--- src/rtl/mod_accum_ctrl_if.sv ---
// Operand-in / result-out handshake bundle for the modular accumulate sequencer.
// Job control (start/len/mod) travels with the streams so one port carries a whole job.
interface mod_accum_ctrl_if #(
    parameter int BITWIDTH = 32,
    parameter int CNTWIDTH = 8
);
    logic                iStart;
    logic [CNTWIDTH-1:0] iLen;
    logic [BITWIDTH-1:0] iMod;
    logic                iValid;
    logic [BITWIDTH-1:0] iData;
    logic                oReady;
    logic                oValid;
    logic [BITWIDTH-1:0] oData;
    logic                iReady;
    logic                oBusy;

    modport slave (
        input  iStart, iLen, iMod, iValid, iData, iReady,
        output oReady, oValid, oData, oBusy
    );

    modport master (
        output iStart, iLen, iMod, iValid, iData, iReady,
        input  oReady, oValid, oData, oBusy
    );
endinterface

--- src/rtl/mod_accum_ctrl.sv ---
// Reduces a stream of iLen operands to their sum mod iMod; result valid the cycle after the last beat.
// One operand per cycle in ACC; result held in DONE until the consumer raises iReady.
module mod_accum_ctrl #(
    parameter int BITWIDTH = 32,
    parameter int CNTWIDTH = 8
) (
    input  logic                 iClk,
    input  logic                 iRstN,
    mod_accum_ctrl_if.slave      bus
);
    typedef enum logic [1:0] {IDLE, ACC, DONE} state_t;

    localparam logic [CNTWIDTH-1:0] CNT_ONE = CNTWIDTH'(1);

    state_t              state_q, state_d;
    logic [BITWIDTH-1:0] acc_q, acc_d;
    logic [BITWIDTH-1:0] mod_q, mod_d;
    logic [CNTWIDTH-1:0] cnt_q, cnt_d;
    logic [CNTWIDTH-1:0] len_q, len_d;

    logic                ready_w;
    logic                valid_w;
    logic [BITWIDTH-1:0] data_w;
    logic [BITWIDTH:0]   sum_w;
    logic [BITWIDTH:0]   diff_w;
    logic [BITWIDTH-1:0] modsum_w;

    // Sum kept one bit wider so a modulus near 2^BITWIDTH still sees the carry.
    assign sum_w    = {1'b0, acc_q} + {1'b0, bus.iData};
    assign diff_w   = sum_w - {1'b0, mod_q};
    assign modsum_w = (sum_w >= {1'b0, mod_q}) ? diff_w[BITWIDTH-1:0] : sum_w[BITWIDTH-1:0];

    always_ff @(posedge iClk or negedge iRstN) begin
        if (!iRstN) begin
            state_q <= IDLE;
            acc_q   <= '0;
            mod_q   <= '0;
            cnt_q   <= '0;
            len_q   <= '0;
        end else begin
            state_q <= state_d;
            acc_q   <= acc_d;
            mod_q   <= mod_d;
            cnt_q   <= cnt_d;
            len_q   <= len_d;
        end
    end

    always_comb begin
        state_d = state_q;
        acc_d   = acc_q;
        mod_d   = mod_q;
        cnt_d   = cnt_q;
        len_d   = len_q;
        ready_w = 1'b0;
        valid_w = 1'b0;
        data_w  = '0;
        case (state_q)
            IDLE: begin
                if (bus.iStart) begin
                    acc_d = '0;
                    cnt_d = '0;
                    if (bus.iLen != '0) begin
                        len_d   = bus.iLen;
                        mod_d   = bus.iMod;
                        state_d = ACC;
                    end else begin
                        state_d = DONE;
                    end
                end
            end
            ACC: begin
                ready_w = 1'b1;
                if (bus.iValid) begin
                    acc_d = modsum_w;
                    cnt_d = cnt_q + CNT_ONE;
                    // len_q is never 0 here, so len_q-1 cannot wrap.
                    if (cnt_q == len_q - CNT_ONE) begin
                        state_d = DONE;
                    end
                end
            end
            DONE: begin
                valid_w = 1'b1;
                data_w  = acc_q;
                if (bus.iReady) begin
                    state_d = IDLE;
                end
            end
            default: state_d = IDLE;
        endcase
    end

    assign bus.oReady = ready_w;
    assign bus.oValid = valid_w;
    assign bus.oData  = data_w;
    assign bus.oBusy  = (state_q != IDLE);
endmodule

--- src/flat_wrapper.sv ---
// flat-port wrapper written by rule: the top's interface ports become plain ports
module mod_accum_ctrl_flat 
#(
    parameter int BITWIDTH = 32,
    parameter int CNTWIDTH = 8
)
  (iClk, iRstN, bus_iStart, bus_iLen, bus_iMod, bus_iValid, bus_iData, bus_iReady, bus_oReady, bus_oValid, bus_oData, bus_oBusy);
  mod_accum_ctrl_if #(.BITWIDTH(BITWIDTH), .CNTWIDTH(CNTWIDTH)) bus_i ();
  input  logic iClk;
  input  logic iRstN;
  input wire logic [$bits(bus_i.iStart)-1:0] bus_iStart;
  input wire logic [$bits(bus_i.iLen)-1:0] bus_iLen;
  input wire logic [$bits(bus_i.iMod)-1:0] bus_iMod;
  input wire logic [$bits(bus_i.iValid)-1:0] bus_iValid;
  input wire logic [$bits(bus_i.iData)-1:0] bus_iData;
  input wire logic [$bits(bus_i.iReady)-1:0] bus_iReady;
  output wire logic [$bits(bus_i.oReady)-1:0] bus_oReady;
  output wire logic [$bits(bus_i.oValid)-1:0] bus_oValid;
  output wire logic [$bits(bus_i.oData)-1:0] bus_oData;
  output wire logic [$bits(bus_i.oBusy)-1:0] bus_oBusy;
  assign bus_i.iStart = bus_iStart;
  assign bus_i.iLen = bus_iLen;
  assign bus_i.iMod = bus_iMod;
  assign bus_i.iValid = bus_iValid;
  assign bus_i.iData = bus_iData;
  assign bus_i.iReady = bus_iReady;
  assign bus_oReady = bus_i.oReady;
  assign bus_oValid = bus_i.oValid;
  assign bus_oData = bus_i.oData;
  assign bus_oBusy = bus_i.oBusy;
  mod_accum_ctrl #(.BITWIDTH(BITWIDTH), .CNTWIDTH(CNTWIDTH)) u_core (.iClk(iClk), .iRstN(iRstN), .bus(bus_i));
endmodule
--- config.mk ---
export PLATFORM = asap7
export DESIGN_NAME = mod_accum_ctrl_flat
export DESIGN_NICKNAME = d
export VERILOG_FILES = /design/src/rtl/mod_accum_ctrl_if.sv /design/src/rtl/mod_accum_ctrl.sv /design/src/flat_wrapper.sv
export SDC_FILE = /design/constraint.sdc
export NUM_CORES = 1
export LEC_CHECK = 0
export BUFFER_PORTS_ARGS = -buffer_cell BUFx2_ASAP7_75t_R
export CAP_MARGIN = 20
export CORE_ASPECT_RATIO = 0.8
export CORE_MARGIN = 1
export CORE_UTILIZATION = 35
export CORNER = BC
export DETAILED_ROUTE_END_ITERATION = 8
export GPL_ROUTABILITY_DRIVEN = 1
export GPL_TIMING_DRIVEN = 0
export PLACE_DENSITY = 0.64
export SLEW_MARGIN = 20
export SYNTH_ARGS = -nofsm -noshare
export SYNTH_HDL_FRONTEND = slang
export SYNTH_SLANG_ARGS = --single-unit
--- constraint.sdc ---
# times in ps, capacitances in fF
create_clock -name iClk -period 871 [get_ports iClk]
set_clock_uncertainty 5 [all_clocks]
set_input_delay 87.1 -clock iClk [delete_from_list [all_inputs] [get_ports iClk]]
set_output_delay 87.1 -clock iClk [all_outputs]
set_load 5 [all_outputs]
==> results.txt, run 1 <==
PnR Total Power = 2.279 mW
setup_tns = 0 ps
I/O pin total = 112
VDD IR max = 0.004350 V
compound-gate portion of the synthesized area = 0.2389
Via Count = 10510
Final Max Slew Viols = 0
CTS sink cnt = 82
Post-CTS Hold Fix Bufs = 0
main flop type after synthesis = DFFASRHQNx1
H-tree Lvls = 3
post-cts sizing count = 0
max-cap viol count = 0
drt first pass iters = 4
xor and xnor area share after synthesis = 0.1752
Unique masters post-synth = 53
vias in the first global route = 9362
root buf cell = BUFx8
Area Overhead vs Synth = 13.97%
Power Dens Cells = 15080 mW/mm^2
reg2reg setup slack = 316 ps
# diodes = 0
Non-Filler Cell Area, Final = 151.1 sq um
cell count after synthesis = 1013
global-route wire length before repair = 5135 um
sequential cell area = 31.08 sq um
sequential element share of the synthesized area = 0.2344
Critical path destination = u_core.acc_q[26]
RSZ-0062 raised after global routing = false
DRC = 0
die area = 461.2 sq um
FP Rows = 64
port bufs = 111
syn_area_per_cell = 0.1309 sq um
footprint of the multi-input gates = 95.69 sq um
adder and majority gate portion of the synthesized area = 0.03683
final setup vio count = 0
simple-gate area share of the yosys netlist = 0.2707
R2R cell count = 20
DP Worst Slack = 276.9 ps
Via density = 7.782
hold-critical path depth = 1
total grt overflow = 0
critical path type = register to register
CP startpoint kind = register
warning count from the yosys run = 1
worst path arrival time = 579 ps
fin crit period = 555.3 ps
Clock Path Buffers = 2
number of buffers created by CTS = 9
relative slew slack = 0.6634
Synth async-reset ratio = 1.000
Core ar. = 375.1 sq um
crit end category = register
Reg-to-Reg End = u_core.acc_q[26]
TritonCTS clock tree = built
Clock Pin Slew Worst Setup and Hold Paths = 14 ps
final worst path period share = 0.6376
Initial Utilization = 0.3535
Fin. Hold Viols = 0
Post-CTS Setup Bufs = 0
Die X = 23.76 um
Leak = 94.94 nW
outcome = finished clean
Placement Cell Area = 148.6 sq um
worst-skew pair later-pin latency = 44 ps
GP Congestion = 0.6045
pin slew with the least headroom to its limit = 107.7 ps
HP Class = register to register
post-DP HPWL = 2799 um
Final #Nets = 1299
Util after Layout = 0.4029
Crit. Startpoint = u_core.acc_q[0]
Die Span Y = 19.41 um
Max Clock Freq = 1801 MHz
Req. time, crit path = 894 ps
Final WS setup = 315.7 ps
largest net degree at the start of global routing = 32
Post-Syn Area = 132.6 sq um
routed len/inst = 2.533 um
main combinational cell family by area after synthesis = simple AND/OR/NAND/NOR gates
count of state elements after synthesis = 82
fill cell total of the finished layout = 1920
initial DRC count = 230
CP max FO = 5
DRT Wirelength = 3422 um
total track usage = 0.08806
post-route ant nets = 0
share of cells above drive strength 1 = 0.4513
FF-to-FF Start = u_core.acc_q[0]
-- cell usage in the layout, fill, tap and decap left out, types with 10 or more instances in the layout --
cell type	instances
BUFx2	139
AO21x1	94
AND2x2	91
DFFASRHQNx1	82
TIEHIx1	82
XNOR2x2	77
AND3x1	68
INVx1	64
NOR2x1	61
XOR2x2	46
OR2x2	45
NAND2x1	38
AO32x1	35
MAJx2	31
OA211x2	29
OA21x2	24
OR3x1	19
XNOR2x1	17
AND4x1	17
AO22x1	16
OAI21x1	13
NAND2x2	12
BUFx8	11
AO221x1	10
OR4x1	10
AOI21x1	10
-- synth_stat cells, drive strengths merged, types with 2 or more instances --
cell       instances  share of area
AND2              97          0.067
AND3              69          0.046
AND4              18          0.014
AND5               5         0.0057
AO21              99          0.066
AO211              6          0.011
AO22              16          0.016
AO221             12          0.013
AO31               3         0.0053
AO32              36          0.032
AOI21             10         0.0088
AOI211             7         0.0092
AOI221             2         0.0031
BUF               32          0.022
DFFASRHQN         82           0.23
FA                 4         0.0062
INV               66          0.022
MAJ               31          0.031
NAND2             50          0.038
NAND3              2         0.0034
NOR2              61          0.040
NOR3               5         0.0060
OA21              24          0.018
OA211             29          0.026
OA221              2         0.0035
OA31               3         0.0049
OAI21             13          0.011
OAI22              7         0.0077
OR2               45          0.030
OR3               19          0.013
OR4               10         0.0077
XNOR2             94           0.12
XOR2              49          0.060
-- worst min path at each step --
stage / to / start / slack (ps)
global route: u_core.acc_q[31] / u_core.acc_q[31] / 44
global placement: u_core.acc_q[16] / u_core.acc_q[16] / 42
finish: u_core.acc_q[31] / u_core.acc_q[31] / 43
CTS: u_core.acc_q[31] / u_core.acc_q[31] / 43
detailed placement: u_core.acc_q[31] / u_core.acc_q[31] / 43
floorplan: u_core.acc_q[16] / u_core.acc_q[16] / 37
-- metrics by stage --
step / std cells / hold WS, ps
2_1_floorplan: 1094 / 37.13
3_3_place_gp: 1333 / 42.08
3_5_place_dp: 1335 / 42.71
4_1_cts: 1351 / 42.98
5_1_grt: 1351 / 44.20
6_report: 1351 / 43.16
-- metal layers --
metal	GRT usage	wire [um]	share of wire
M6	0	0	0
M3	0.1504	1444	0.42
M2	0.2383	1504	0.44
M5	0.01596	75	0.022
M4	0.02931	397	0.12
M7	0	0	0
-- logic make-up (layout without fill, tap and decap cells) --
kind of cell	count (synthesis)	after routing
AND/OR/NAND/NOR	382	382
AO/OA/AOI/OAI	272	272
XOR/XNOR	143	143
buffers and inverters	98	227
flip-flops	82	82
adder cells (fa/ha/maj)	35	35
other	1	82
-- critical path, stage by stage, from the launching register on --
cell and delay, ps:
DFFASRHQNx1 48, INVx1 19, AND2x2 19, FAx1 74, FAx1 34, INVx1 14
FAx1 26, INVx1 14, FAx1 27, MAJx2 27, MAJx2 19, AO21x1 24
AO31x2 20, OR2x2 15, AO32x1 24, OA211x2 27, AO221x1 27, XNOR2x2 30
NAND2x2 9, XNOR2x1 16, AO32x1 18
-- power by group --
group	leakage, nW	switching [mW]	internal, mW	total (mW)
Sequential	9.13	0.0804	0.218	0.299
Combinational	83.6	0.880	0.975	1.86
Clock	2.18	0.0573	0.0677	0.125
-- state kept, by name (all words and copies together) (netlist names) --
name / cells
u_core.acc_q: 32
u_core.mod_q: 32
u_core.cnt_q: 8
u_core.len_q: 8
u_core.state_q: 2
-- final cells by class --
| cell class | count | share of cell area |
|---|---|---|
| clock inverter | 4 | 0.002412 |
| clock buffer | 12 | 0.01428 |
| timing repair buffer | 113 | 0.05779 |
| buffer | 32 | 0.01891 |
| tap | 128 | 0.02470 |
| tie | 82 | 0.02373 |
| multi-input combinational | 832 | 0.6331 |
| inverter | 66 | 0.01939 |
| sequential | 82 | 0.2057 |
Power figures use the tool's default switching activity.
==> inputs of run 2 (changes only) <==
clock period = 560 ps   (was 871 ps; I/O delays follow)
==> results.txt, run 2 (same netlist as run 1, synthesis figures left out) <==
outcome = finished clean
DRC = 0 (unchanged)
setup_tns = 0 ps (unchanged)
die area = 461.2 sq um (unchanged)
Power Dens Cells = 23450 mW/mm^2 (+56%)
leading registers by flop count = u_core.acc_q: 32 flops, u_core.mod_q: 32 flops
HP Class = input pin to register
worst path arrival time = 563 ps (-16 ps)
reg2reg setup slack = 21 ps (-295 ps)
RSZ-0062 raised after global routing = false
Clock Pin Slew Worst Setup and Hold Paths = 17 ps (+3 ps)
share of cells above drive strength 1 = 0.4522 (+0.0008958)
Via Count = 10560 (+0.39%)
Die Span Y = 19.41 um (unchanged)
Leak = 95.07 nW (+0.14%)
Final Max Slew Viols = 0 (unchanged)
post-DP HPWL = 2799 um (unchanged)
M4 WL post-DR = 413 um (+4.0%)
Initial Utilization = 0.3535 (unchanged)
DP Worst Slack = -2.965 ps (-279.9 ps)
Min Hold Slack = 17.13 ps (-26.03 ps)
Clock Path Buffers = 2 (unchanged)
DRT Wirelength = 3429 um (+0.20%)
vias in the first global route = 9362 (unchanged)
fill cell total of the finished layout = 1923 (+0.16%)
critical path type = register to register
TritonCTS clock tree = built
M4 GRT Util = 0.02931 (unchanged)
Fin. Hold Viols = 0 (unchanged)
worst-skew pair later-pin latency = 45 ps (about the same)
VDD IR max = 0.006785 V (+56%)
number of buffers created by CTS = 9 (unchanged)
M2 GRT Util = 0.2383 (unchanged)
post-route ant nets = 0 (unchanged)
H-tree Lvls = 3 (unchanged)
FP Rows = 64 (unchanged)
most frequent cells in the layout = 139 x BUFx2, 94 x AO21x1, 91 x AND2x2
# diodes = 0 (unchanged)
port bufs = 111 (unchanged)
I/O pin total = 112 (unchanged)
CP max FO = 10 (+5)
pin slew with the least headroom to its limit = 106.8 ps (-0.9205 ps)
drt first pass iters = 4 (unchanged)
Area Overhead vs Synth = 14.11%
Req. time, crit path = 583 ps (-311 ps)
initial DRC count = 244 (+6.1%)
PnR Total Power = 3.549 mW (+56%)
GP Congestion = 0.6045 (unchanged)
crit end category = register
Util after Layout = 0.4034 (+0.0004670)
CP startpoint kind = register
final setup vio count = 0 (unchanged)
M3 GRT Util = 0.1504 (unchanged)
total track usage = 0.08806 (unchanged)
Final #Nets = 1301 (+0.15%)
total grt overflow = 0 (unchanged)
Die X = 23.76 um (unchanged)
Most Crowded Layer GR = M2
root buf cell = BUFx8
Via density = 7.801 (+0.24%)
routed wl M3 = 1450 um (+0.42%)
Core ar. = 375.1 sq um (unchanged)
fin crit period = 539.4 ps (-15.93 ps)
relative slew slack = 0.6662 (+0.002876)
CTS sink cnt = 82 (unchanged)
largest net degree at the start of global routing = 32 (unchanged)
DRT M2 WL = 1489 um (-1.0%)
final worst path period share = 0.9632 (+0.3256)
global-route wire length before repair = 5135 um (unchanged)
Max Clock Freq = 1854 MHz (+3.0%)
Final WS setup = 20.60 ps (-295.1 ps)
routed len/inst = 2.534 um (about the same)
commonest non-fill, non-tap cell in the layout = BUFx2
max-cap viol count = 0 (unchanged)
==> run 2: layout make-up <==
| type | count | area, sq um | share of cell area |
|---|---|---|---|
| Inverter | 66 | 2.931 | 0.01937 |
| Buffer | 32 | 2.858 | 0.01889 |
| Clock inverter | 4 | 0.3645 | 0.002409 |
| Tie cell | 82 | 3.587 | 0.02370 |
| Timing Repair Buffer | 115 | 8.908 | 0.05887 |
| Clock buffer | 12 | 2.158 | 0.01426 |
| Tap cell | 128 | 3.732 | 0.02467 |
| Sequential cell | 82 | 31.08 | 0.2054 |
| Multi-Input combinational cell | 832 | 95.69 | 0.6324 |
==> run 2: path summary, 6_finish.rpt <==
check / startpoint / endpoint / depth (start not counted)
max: u_core.acc_q[0] / u_core.acc_q[28] / 21
min: bus_iMod[2] / u_core.mod_q[2] / 2
max reg2reg: u_core.acc_q[0] / u_core.acc_q[28] / 21
min reg2reg: u_core.acc_q[31] / u_core.acc_q[31] / 1
max in group asynchronous: iRstN / u_core.mod_q[7] / 3
min in group asynchronous: iRstN / u_core.acc_q[26] / 1
==> run 2: metrics by stage <==
step | cells | area [sq um]
after floorplan | 1094 | 136.1
final | 1353 | 151.3
after CTS | 1351 | 151.1
after global routing | 1353 | 151.3
after global placement | 1333 | 148.0
after detailed placement | 1335 | 148.6
==> run 2: power breakdown <==
part / leakage [nW] / internal, mW / total [mW] / switching (mW)
Combinational: 83.8 / 1.52 / 2.89 / 1.37
Sequential: 9.13 / 0.340 / 0.465 / 0.125
Clock: 2.18 / 0.105 / 0.195 / 0.0896
Total: 95.1 / 1.96 / 3.55 / 1.58
==> run 2: worst max-delay path, stage by stage, from the launching register on <==
cell         delay, ps
DFFASRHQNx1         48
INVx1               17
AND2x2              22
FAx1                21
INVx1               11
MAJx2               23
OA211x2             24
BUFx6f              15
OA211x2             25
OA31x2              21
OR2x2               23
AOI221x1            22
XNOR2x2             30
XOR2x1              26
AND5x2              29
AND4x1              23
AO221x1             20
AO211x2             35
BUFx12f             23
BUFx6f              18
AND2x4              18
AO21x2              14
==> run 2: metal layers <==
layer,vias to the layer above,part of all wire
M6,0,0
M3,695,0.42
M7,-,0
M1,3888,-
M5,0,0.022
M2,5889,0.43
M4,83,0.12
==> run 2: repair_timing <==
item	CTS	global route
resized for setup	0	0
hold buffers	0	0
endpoints found under the setup margin	0	12
setup buffers	0	2
